==> config.mk <==
export PLATFORM = asap7
export DESIGN_NAME = bitwise_unit_pipe
export DESIGN_NICKNAME = d
export VERILOG_FILES = /design/src/rtl/bitwise_pkg.sv /design/src/rtl/result_fifo.sv /design/src/rtl/bitwise_unit_pipe.sv
export SDC_FILE = /design/constraint.sdc
export NUM_CORES = 1
export LEC_CHECK = 0
export CORE_MARGIN = 1
export CORE_UTILIZATION = 45
export CORNER = BC
export CTS_CLUSTER_SIZE = 30
export DETAILED_ROUTE_END_ITERATION = 10
export DONT_BUFFER_PORTS = 1
export GPL_TIMING_DRIVEN = 1
export PLACE_DENSITY_LB_ADDON = 0.08
export SLEW_MARGIN = 20
export SYNTH_ARGS = -nofsm -noshare
export SYNTH_HDL_FRONTEND = slang
export SYNTH_SLANG_ARGS = --single-unit
==> constraint.sdc <==
# times in ps, capacitances in fF
create_clock -name clk -period 232 [get_ports clk]
set_clock_uncertainty 20 [all_clocks]
set_input_delay 34.8 -clock clk [delete_from_list [all_inputs] [get_ports clk]]
set_output_delay 34.8 -clock clk [all_outputs]
set_load 10 [all_outputs]
==> src/rtl/bitwise_pkg.sv <==
// Op codes and per-bit evaluation shared by the bitwise unit.
// Latency: n/a (package, combinational helper only).
// Backpressure: n/a.
package bitwise_pkg;

  localparam int OP_W = 3;

  localparam logic [OP_W-1:0] OP_NOT  = 3'b000;
  localparam logic [OP_W-1:0] OP_AND  = 3'b001;
  localparam logic [OP_W-1:0] OP_OR   = 3'b010;
  localparam logic [OP_W-1:0] OP_XOR  = 3'b011;
  localparam logic [OP_W-1:0] OP_NAND = 3'b100;
  localparam logic [OP_W-1:0] OP_NOR  = 3'b101;
  localparam logic [OP_W-1:0] OP_XNOR = 3'b110;
  localparam logic [OP_W-1:0] OP_PASS = 3'b111;

  // One result bit from one bit of each operand; the datapath replicates it per bit.
  function automatic logic bit_op(input logic [OP_W-1:0] op, input logic a, input logic b);
    logic r;
    r = a;
    case (op)
      OP_NOT:  r = ~a;
      OP_AND:  r = a & b;
      OP_OR:   r = a | b;
      OP_XOR:  r = a ^ b;
      OP_NAND: r = ~(a & b);
      OP_NOR:  r = ~(a | b);
      OP_XNOR: r = ~(a ^ b);
      OP_PASS: r = a;
      default: r = a;
    endcase
    return r;
  endfunction

endpackage

==> src/rtl/result_fifo.sv <==
// Generic DEPTH-entry FIFO holding DATA_W-bit results; storage cleared on reset.
// Latency: a write is visible at the read port one cycle later.
// Backpressure: wr_rdy = not full (independent of rd_rdy); reads ignored when empty.
module result_fifo #(
  parameter int DATA_W = 16,
  parameter int DEPTH  = 2
) (
  input  logic              clk,
  input  logic              rst_n,
  input  logic              wr_vld,
  output logic              wr_rdy,
  input  logic [DATA_W-1:0] wr_dat,
  output logic              rd_vld,
  input  logic              rd_rdy,
  output logic [DATA_W-1:0] rd_dat
);

  localparam int PTR_W = (DEPTH > 1) ? $clog2(DEPTH) : 1;
  localparam int CNT_W = PTR_W + 1;

  logic [DATA_W-1:0] mem [DEPTH];
  logic [PTR_W-1:0]  wr_ptr;
  logic [PTR_W-1:0]  rd_ptr;
  logic [CNT_W-1:0]  count;
  logic              push;
  logic              pop;

  assign wr_rdy = (count != CNT_W'(DEPTH));
  assign rd_vld = (count != '0);
  assign push   = wr_vld && wr_rdy;
  assign pop    = rd_vld && rd_rdy;
  assign rd_dat = mem[rd_ptr];

  // DEPTH is a power of two, so natural pointer overflow gives the wrap to 0.
  always_ff @(posedge clk or negedge rst_n) begin
    if (!rst_n) begin
      wr_ptr <= '0;
      rd_ptr <= '0;
      count  <= '0;
      for (int i = 0; i < DEPTH; i++) begin
        mem[i] <= '0;
      end
    end else begin
      if (push) begin
        mem[wr_ptr] <= wr_dat;
        wr_ptr      <= wr_ptr + 1'b1;
      end
      if (pop) begin
        rd_ptr <= rd_ptr + 1'b1;
      end
      case ({push, pop})
        2'b10:   count <= count + 1'b1;
        2'b01:   count <= count - 1'b1;
        default: count <= count;
      endcase
    end
  end

endmodule

==> src/rtl/bitwise_unit_pipe.sv <==
// Pipelined bitwise unit (8 ops) feeding a result FIFO; zr/ng flags with BITWISE_UNIT_PIPE_OUT_FLAGS_EN.
// Latency: 1 cycle from operand accept to out_data; no combinational in-to-out path.
// Backpressure: in_ready drops only when the FIFO is full; no pass-through on pop.
module bitwise_unit_pipe
  import bitwise_pkg::*;
#(
  parameter int WIDTH = 16,
  parameter int DEPTH = 2
) (
  input  logic             clk,
  input  logic             rst_n,
  input  logic             in_valid,
  output logic             in_ready,
  input  logic [OP_W-1:0]  in_op,
  input  logic [WIDTH-1:0] in_a,
  input  logic [WIDTH-1:0] in_b,
  output logic             out_valid,
  input  logic             out_ready,
  output logic [WIDTH-1:0] out_data
`ifdef BITWISE_UNIT_PIPE_OUT_FLAGS_EN
  ,
  output logic             out_zr,
  output logic             out_ng
`endif
);

  logic [WIDTH-1:0] res;

  always_comb begin
    res = '0;
    for (int i = 0; i < WIDTH; i++) begin
      res[i] = bit_op(in_op, in_a[i], in_b[i]);
    end
  end

`ifdef BITWISE_UNIT_PIPE_OUT_FLAGS_EN
  localparam int DATA_W = WIDTH + 2;
`else
  localparam int DATA_W = WIDTH;
`endif

  logic [DATA_W-1:0] wr_dat;
  logic [DATA_W-1:0] rd_dat;

  // Flags are computed at push time so the head entry carries them ready-made.
`ifdef BITWISE_UNIT_PIPE_OUT_FLAGS_EN
  assign wr_dat   = {(res == '0), res[WIDTH-1], res};
  assign out_data = rd_dat[WIDTH-1:0];
  assign out_ng   = rd_dat[WIDTH];
  assign out_zr   = rd_dat[WIDTH+1];
`else
  assign wr_dat   = res;
  assign out_data = rd_dat;
`endif

  result_fifo #(
    .DATA_W (DATA_W),
    .DEPTH  (DEPTH)
  ) u_fifo (
    .clk    (clk),
    .rst_n  (rst_n),
    .wr_vld (in_valid),
    .wr_rdy (in_ready),
    .wr_dat (wr_dat),
    .rd_vld (out_valid),
    .rd_rdy (out_ready),
    .rd_dat (rd_dat)
  );

endmodule
# --- Word-level counts from Yosys, hierarchy flattened ---
# Cells that the tools add are included.
word_totals:
  reg_bits: 36
  out_inout_bits: 18
  wordCells: 165
classes:
  n_addsub: 4
  magnitude_cmp: 3
  n_eq_ne: 10
  n_mux: 23
  bitwise_logic: 114
  reduce_logical: 6
ops:
  columns: ["op", "n"]
  rows:
  - ["$pmux 1 s8", 16]
  - ["$mux 16", 4]
  - ["$not 1->1", 64]
  - ["$bwmux 32", 1]
  - ["$and 1x1->1", 16]
  - ["$demux 16 s1", 1]
  - ["$or 1x1->1", 16]
  - ["$xor 1x1->1", 16]
  - ["$eq 3x3->1 const B", 4]
  - ["$eq 3x2->1 const B", 2]
  - ["$ge 2x2->1 const B", 2]
  - ["$not 1->2", 2]
  - ["$pmux 2 s2", 1]
  - ["$reduce_bool 2->1", 2]
  - ["$eq 3x1->1 const B", 1]
  - ["$logic_and 1x1->1", 3]
  - ["$logic_not 3->1", 1]
  - ["$add 1x1->1 const B", 2]
  - ["$add 2x1->2 const B", 1]
  - ["$eq 2x1->1 const B", 1]
  - ["$eq 2x2->1 const B", 1]
  - ["$lt 2x1->1 const B", 1]
  - ["$ne 2x2->1 const B", 1]
  - ["$sub 2x1->2 const B", 1]

# --- Depth between registers and ports, before layout ---
# Gate-level depths: netlist of the first run.
logic_depth:
  word_depth: 6
  depth_mapped: 7
  ltp_nobuf: 5

# --- Hierarchy ---
# Synthesis of the first run repeated with hierarchy kept, for this count alone.
hier_totals:
  cells_unflattened: 383
  hier_area_um2: 48.099
modules_own_cells:
  columns: ["module", "n_inst", "cells_per_inst", "area_per_inst_um2", "seq_area_each_um2"]
  rows:
  - ["result_fifo", 1, 184, 27.002, 13.647]
  - ["bitwise_unit_pipe", 1, 199, 21.097, 0.000]

# --- Worst setup path before layout of the first run ---
# Ideal clock, no wire load.
synth_path:
  path_type: "reg-to-reg"
  from: "reg u_fifo.count[0]"
  to: "reg u_fifo.mem[27] (netlist name)"
  setup_ps: 14.6
  arrival_time_ps: 158.4
  t_required_ps: 197.4
  path_slack_ps: 38.9
  path_stages_with_launch: 8
  synth_period_minus_slack_ps: 193.1
  cell_sequence: "DFFASRHQNx1 INVx2 OA21x2 BUFx6f NAND2x2 BUFx4f AO21x1 OA21x2"
synth_via:
  elab_chain_len: 2
synth_lines:
  columns: ["item", "line", "text"]
  rows:
  - ["from (decl)", "result_fifo.sv:24", "logic [CNT_W-1:0] count;"]
  - ["from (signal assigned)", "result_fifo.sv:52", "2'b10: count <= count + 1'b1;"]
  - ["from (signal assigned)", "result_fifo.sv:53", "2'b01: count <= count - 1'b1;"]
  - ["from (signal assigned)", "result_fifo.sv:54", "default: count <= count;"]
  - ["$ne 2x2->1", "result_fifo.sv:28", "assign wr_rdy = (count != CNT_W'(DEPTH));"]
  - ["$logic_and 1x1->1", "result_fifo.sv:30", "assign push = wr_vld && wr_rdy;"]
  - ["to (signal, indexed assignment)", "result_fifo.sv:45", "mem[wr_ptr] <= wr_dat;"]
  - ["to (decl)", "result_fifo.sv:21", "logic [DATA_W-1:0] mem [DEPTH];"]
# No other way between the ends.
# A chain may end at the register's enable or synchronous reset.

# --- Worst setup path in the final report of the first run ---
layout_path:
  from: "reg u_fifo.rd_ptr"
  to: "out out_data[4]"
layout_via:
  elab_chain_len: 4
layout_lines:
  columns: ["item", "line", "text"]
  rows:
  - ["from (decl)", "result_fifo.sv:23", "logic [PTR_W-1:0] rd_ptr;"]
  - ["from (signal assigned)", "result_fifo.sv:49", "rd_ptr <= rd_ptr + 1'b1;"]
  - ["$not 1->2 (implied by the code)", "result_fifo.sv:32", "assign rd_dat = mem[rd_ptr];"]
  - ["$mux 16 (implied by the code) (3 in a row)", "result_fifo.sv:32", null]
  - ["to (decl)", "bitwise_unit_pipe.sv:19", "output logic [WIDTH-1:0] out_data"]
# No other way between the ends. The select of a mux whose other input is x is not followed.

==> results.txt, run 1 <==
Static timing analysis puts the maximum clock frequency at 4.57 GHz. TritonCTS built the clock tree. Combinational logic is responsible for 63.6% of the overall power. The critical path in this run is classified as register to output pin. Along the worst path, the maximum fanout reaches 33. The sequential cell area in the final layout was 13.6 um2. The die is 12.6 um tall. The core region is 111 um2. The first global-routing pass estimated 1.61 mm of wire. Clock-pin slew was measured on the worst setup and hold paths at 21 ps. Number of cells on the worst reg-to-reg path: 5. Setup repair after global routing left no endpoint under its margin. For this block, wires on M2 add up to 435 um. The H-tree generated during clock tree synthesis spans 2 levels. The count of yosys warnings during synthesis came out at 1.

In the global route stage, overall resource usage came out at 7.66%. Net switching is 46.7% of the power. The average wire per standard cell was 1.87 um; the final estimated routing congestion in global placement was 0.541.

Before antenna repair, the detailed router went through 4 iterations. The flow ran to the end, and the final reports show no timing, DRC or antenna violations. The logs give 460 um for the length of routed M3 wiring and 0.855 mW for the internal power contribution. For the via count of the first global-routing pass, the log shows 3305. The tools report the post-synthesis cell count as 447.

The final critical delay including setup and external delays is 219 ps. The post-synthesis register bit count was 36; the port buffer count was 0. Fill cells in the final layout number 606. The cell leakage power was 26.4 nW. The tools report the largest net degree at the start of global routing as 98. For this configuration, the core starts out at a cell density of 45.5%. The tools report the full die area as 159 um2. The required time of the critical path was 177 ps; the setup TNS was 0 ps. The number of buffers inserted during clock tree synthesis was 5. At the later pin of the worst-skew pair, clock insertion delay measures 37 ps. The analysis attributes to net switching a power of 0.749 mW. The share of post-route cells with drive strength above 1 works out to 23.2%. The tools report the wire length after detailed routing as 1.02 mm. In this run the remaining antenna-violating nets after routing total 0. Summing every instance area after synthesis gives 50.7 um2. The floorplan has 39 rows.

Registers are responsible for 30.4% of the overall power. The worst hold path passes through 4 cells. At the worst endpoint, the arrival time is 164 ps.

Measured on the finished design, the core utilization comes to 47.5%. The run gives 0 as the max-cap check violation count. Setup violations remaining at the end of the flow were counted as 0. IR analysis of the VDD net gives a maximum drop of 13.5 mV. The final cycle utilization of the critical path was 94.3%; the total I/O pin count was 57. The fraction of synthesis flops using an asynchronous set or reset pin was 100%. For the pin with the worst max-slew slack, the measured transition is 123 ps. The tools report the share of the yosys chip area belonging to registers as 26.9%.

The number of antenna diodes is 0, and the width of the die is 12.6 um. In the final layout, the multi-input gates occupy 31.2 um2. Counting distinct cell types in the post-synthesis netlist gives 23. For this run, design rule violations remaining after detail routing come to 0. For the CTS sink count, the log shows 36. The detailed router finished its first iteration with 103 violations. The min-delay analysis places its worst path in the category primary input to register.

The worst setup path is launched from a register. After clock tree synthesis, the repair step resized 0 gates. The kind of capture point of the worst setup path was an output pin. The leftover overflow at the end of global routing came out at 0.

The worst pin sits at a relative slew slack of 61.7%. A synthesized cell averages 0.113 um2. From synthesis to final layout, the design area changed by 4.52%. In this run the power density over the cells is 30300 mW/mm2. For this run, the leading register cell type out of synthesis is DFFASRHQNx1_ASAP7_75t_R. Clock tree synthesis selected as its root buffer the cell BUFx2_ASAP7_75t_R. Using the TritonRoute via totals, the vias-per-cell ratio works out to 7.00.

The maximum buffer depth of the clock tree came out at 2. For the final hold violation count, the log shows 0. The routed layout has 3830 vias. The final HPWL from detailed placement is 736 um, and the count of pins over their slew limit is 0. Summed over all nets, wire length on M4 after detailed routing comes to 89 um. The final layout contains 510 nets. For the share of power burned in the clock network, the log shows 6.0%.
## state kept, by name, summed over array words and instances, names as in the netlist
signal	flops
u_fifo.count	2
u_fifo.wr_ptr	1
u_fifo.mem	32
u_fifo.rd_ptr	1
## worst max-delay path: stages (launching register included)
cell and delay [ps]:
DFFASRHQNx1_ASAP7_75t_R 45, BUFx6f_ASAP7_75t_R 25, NAND2x1_ASAP7_75t_R 17, OA21x2_ASAP7_75t_R 31
## worst paths after layout
kind	startpoint	to	slack [ps]
worst min register to register	u_fifo.mem[16]	u_fifo.mem[16]	29
worst max-delay path	u_fifo.rd_ptr	out_data[4]	13
max in group asynchronous	rst_n	u_fifo.mem[16]	159
min in group asynchronous	rst_n	u_fifo.mem[10]	3
worst min-delay path	in_valid	u_fifo.count[0]	3
worst max register to register	u_fifo.count[1]	u_fifo.mem[25]	33
## routing by layer
layer / up-vias / global-route usage [%] / part of all wire [%]
M5: 0 / 2.42 / 3.8
M1: 1573 / - / -
M3: 184 / 14.0 / 45
M4: 33 / 2.64 / 8.7
M6: 0 / 0 / 0
M7: - / 0 / 0
M2: 2040 / 18.7 / 42
## power groups by stage
stage	Sequential [mW]	Combinational, mW	Clock, mW
finish	0.488	1.02	0.0964
global route	0.494	1.06	0.105
CTS	0.489	1.03	0.0989
detailed placement	0.496	1.02	0
global placement	0.497	1.01	0
floorplan	0.491	0.982	0
## Yosys cell counts, types with 2 or more instances
library cell	number	area share, %
AND2x2_ASAP7_75t_R	2	0.35
AND4x1_ASAP7_75t_R	16	3.2
AO21x1_ASAP7_75t_R	84	15
AO221x1_ASAP7_75t_R	16	4.6
BUFx12f_ASAP7_75t_R	2	1.0
BUFx2_ASAP7_75t_R	17	2.4
BUFx3_ASAP7_75t_R	7	1.2
BUFx4f_ASAP7_75t_R	4	0.92
BUFx6f_ASAP7_75t_R	3	0.86
DFFASRHQNx1_ASAP7_75t_R	36	27
INVx1_ASAP7_75t_R	54	4.7
NAND2x1_ASAP7_75t_R	51	8.8
NAND2x2_ASAP7_75t_R	2	0.58
NOR2x1_ASAP7_75t_R	32	5.5
OA211x2_ASAP7_75t_R	32	7.4
OA21x2_ASAP7_75t_R	49	9.9
OR3x1_ASAP7_75t_R	33	5.7
XNOR2x2_ASAP7_75t_R	2	0.63
## timing repair
action | in CTS | in global routing
hold buffers | 6 | 0
setup buffers | 0 | 0
setup endpoints to repair | 0 | 0
hold endpoints to repair | 39 | 0
## layout make-up
type | instances | area share (%)
multi-input combinational | 321 | 58.9
sequential | 36 | 25.8
inverter | 56 | 4.74
tap | 78 | 4.30
tie | 36 | 2.97
timing repair buffer | 15 | 2.64
clock buffer | 5 | 0.688
## metrics by stage
stage / cells / worst slack, ps / area [um2] / hold WS, ps / total power, mW
final: 547 / 13.1 / 53.0 / 2.60 / 1.60
after global routing: 547 / 5.98 / 53.0 / 0.626 / 1.66
after CTS: 547 / 14.9 / 53.0 / 0.713 / 1.62
after detailed placement: 536 / 40.0 / 52.2 / -0.849 / 1.51
after global placement: 536 / 42.1 / 52.2 / -0.795 / 1.51
after floorplan: 482 / 38.9 / 52.2 / -2.10 / 1.47
## placed cells by master (no fill, tap or decap), drive strengths merged
cell / n
NAND2: 53
AND2: 2
OA21: 49
NOR2: 32
OA211: 32
XNOR2: 2
BUF: 20
AO32: 1
AO221: 16
DFFASRHQN: 36
TIEHI: 36
OR3: 33
INV: 56
AO21: 84
AND4: 16
AND3: 1
## cell families after synthesis
logic type | Yosys count | synth area share (%)
xor gates and xnor gates | 2 | 0.633
DFF | 36 | 26.9
AOI/OAI and AO/OA | 182 | 36.6
other | 1 | 0.0863
buffers and inverters | 89 | 11.4
and+or+nand+nor | 137 | 24.3
(Power assumes the default switching activity.)
==> run 2: changes to the inputs <==
Settings changed: CORE_UTILIZATION 45 to 55.
==> run 2 against run 1 <==
  * Critical path depth is the same
  * Non-clock buffer count is 1 higher
  * Combinational power hardly changed
  * Worst hold slack better by 0.67 ps
  * Setup slack improved by 0.16 ps
  * Routed wire length is 4.7% lower
  * Clock-buffer cell count is 3 higher
  * Largest cell class unchanged
  * Highest routed layer unchanged
==> results.txt, run 2 (synthesis gave the netlist of run 1 again) <==
For the final cell utilization of the core, the log shows 58.7%. The startpoint identified for the worst register-to-register timing path is u_fifo.count[1]. In this run the horizontal extent of the chip is 11.6 um.

The most critical setup path has its startpoint at u_fifo.rd_ptr. The transition time at the pin with the least slew margin came out at 119 ps. The largest registers in the layout are u_fifo.mem: 32 flops, u_fifo.count: 2 flops. The core area came out at 90.3 um2.

Setup repair after global routing left no endpoint under its margin. Initial core utilization: 56.1%. The tools report the sort of element at the start of the critical path as a register. The placed cell area is 51.9 um2. Kind of critical path: register to output pin. The register with the most flip-flops in the layout has 32 of them.

In the final layout, the share of cells above drive strength 1 is 23.9%. The tools report the highest clock rate as 4.57 GHz. After the first detailed-routing iteration, the DRC count stood at 124.

The tool flagged a number of max-cap violations equal to 0. The path class of the tightest hold or removal check is primary input to register. The final-stage net count came out at 511. IR analysis of the VDD net gives a maximum drop of 11.7 mV. The logs give 177 ps for the required time of the critical path and 2 for the H-tree level count. Summed over all layers, the global routing overflow is 0. The routed via count divided by cell count is 7.17. The tools report the kind of capture point of the worst setup path as an output pin. The pre-antenna-repair detailed-routing pass consisted of 3 iterations. Setup violations remaining at the end of the flow were counted as 0.

The first global-routing pass estimated 1.57 mm of wire. Maximum fanout count along the critical path: 33. The floorplan has 35 rows.

Buffers added to address setup during post-CTS repair amount to 0. The run gives 31.7 ps as the worst setup slack after placement. The run gives 98 as the largest net degree at the start of global routing. The area growth from synthesis to layout was 4.72%. The most common library cell in the layout ignoring fill and taps is AO21x1_ASAP7_75t_R. The final hold violation count was 0.

TritonCTS built the clock tree. Following the worst setup path forward leads to its endpoint at out_data[13]. For this design the top-level I/O count stands at 57. More flip-flops sit in one register than any other, and that register is u_fifo.mem. Headroom to the max-slew limit came out at 62.9%. The CTS sink count came out at 36. The insertion delay of the later-clocked pin in the worst-skew pair is 37 ps. The final estimated routing congestion in global placement came out at 0.542.

The run gives 0 as the DRC violations left. Data on the critical path arrives at its endpoint at 164 ps. The number of cells on the worst reg-to-reg path is 5. In this run, CTS created clock tree buffers numbering 5.

Subtracting the final worst setup slack from the clock period gives 219 ps. The tools report the maximum buffer depth of the clock tree as 2. In this run the critical register-to-register path is captured at u_fifo.mem[30].

For this run, the total global-route usage over all layers was measured as 8.67%. Buffers placed on the I/O ports in this run total 0. The count of nets left with antenna violations once routing finished came out at 0. Total power divided by cell area: 31000 mW/mm2.

The tools report the clock root buffer master as BUFx2_ASAP7_75t_R. The tools report the post-layout worst setup margin as 13.3 ps. After legalization and detailed placement, the total HPWL measured 709 um.

The wire length after detailed routing is 976 um. The die covers 134 um2. The average wire per standard cell is 1.80 um, and the final cycle utilization of the critical path is 94.3%. After clock tree synthesis, the clock-pin slew on the worst setup and hold paths is 22 ps.

Across all hold checks on the routed design, the worst slack comes to 3.27 ps. The routed layout has 3893 vias. The cell leakage power came out at 26.7 nW. The logs give 53.1 um2 for the final instance area and 0 for the count of pins over their slew limit. The top cell types in the final layout, fill and taps aside, are 84 x AO21x1_ASAP7_75t_R, 54 x INVx1_ASAP7_75t_R, 51 x NAND2x1_ASAP7_75t_R, 49 x OA21x2_ASAP7_75t_R. For the via count of the first global-routing pass, the log shows 3467.

The flow ran to the end, and the final reports show no timing, DRC or antenna violations. Summed over all failing endpoints, the final setup total negative slack is 0 ps. Post-CTS repair changed the size of 0 cells. The worst register-to-register path has a setup slack of 27 ps. The run gives 0 as the number of antenna diodes. The die height was 11.6 um.
==> run 2: cell count changes in the layout (fill, tap and decap cells not counted), sizes merged <==
| cell | delta |
|---|---|
| BUF | +4 |
==> run 2: report_power, final <==
| part | switching [mW] | total (mW) | internal [mW] | leakage (nW) |
|---|---|---|---|---|
| sequential | 0.0772 | 0.492 | 0.415 | 4.37 |
| clock | 0.0731 | 0.132 | 0.0592 | 0.457 |
| combinational | 0.607 | 1.02 | 0.412 | 21.8 |
| total | 0.757 | 1.64 | 0.886 | 26.7 |
==> run 2: worst max-delay path, cell delays in order (launching register included) <==
cell,delay [ps]
DFFASRHQNx1_ASAP7_75t_R,45
BUFx6f_ASAP7_75t_R,26
NAND2x1_ASAP7_75t_R,16
OA21x2_ASAP7_75t_R,30
==> run 2: worst min path at each step <==
stage	cells after the start	startpoint	endpoint	slack (ps)
finish	4	in_valid	u_fifo.count[0]	3
global route	4	in_valid	u_fifo.count[0]	2
CTS	3	in_valid	u_fifo.count[0]	1
detailed placement	0	rst_n	u_fifo.mem[12]	-0.8
global placement	0	rst_n	u_fifo.mem[12]	-1
floorplan	0	rst_n	u_fifo.count[0]	-2
==> run 2: cell type report <==
type	count	area [um2]
well taps	70	2.04
fillers	551	37.3
flip-flops and latches	36	13.6
clock buffers	8	0.685
repair buffers	16	1.41
multi-input cells	321	31.2
inverters	56	2.51
tie cells	36	1.57
==> run 2: metrics by stage <==
step	cells	power, mW
detailed placement	528	1.51
global route	543	1.70
global placement	528	1.50
CTS	542	1.65
floorplan	482	1.47
finish	543	1.64
==> run 2: timing repair <==
item / 4_1_cts / 5_1_grt
endpoints found under the hold margin: 39 / 1
setup endpoints to repair: 0 / 0
hold buffers: 6 / 1
==> run 2: layer usage <==
| layer | global-route usage, % | routed length (um) | part of all wire [%] | vias to the layer above |
|---|---|---|---|---|
| M1 | - | - | - | 1578 |
| M2 | 21.4 | 391 | 40 | 2046 |
| M3 | 15.7 | 434 | 44 | 240 |
| M4 | 2.69 | 105 | 11 | 29 |
| M5 | 2.94 | 44 | 4.5 | 0 |
| M6 | 0 | 0 | 0 | 0 |
| M7 | 0 | 0 | 0 | - |
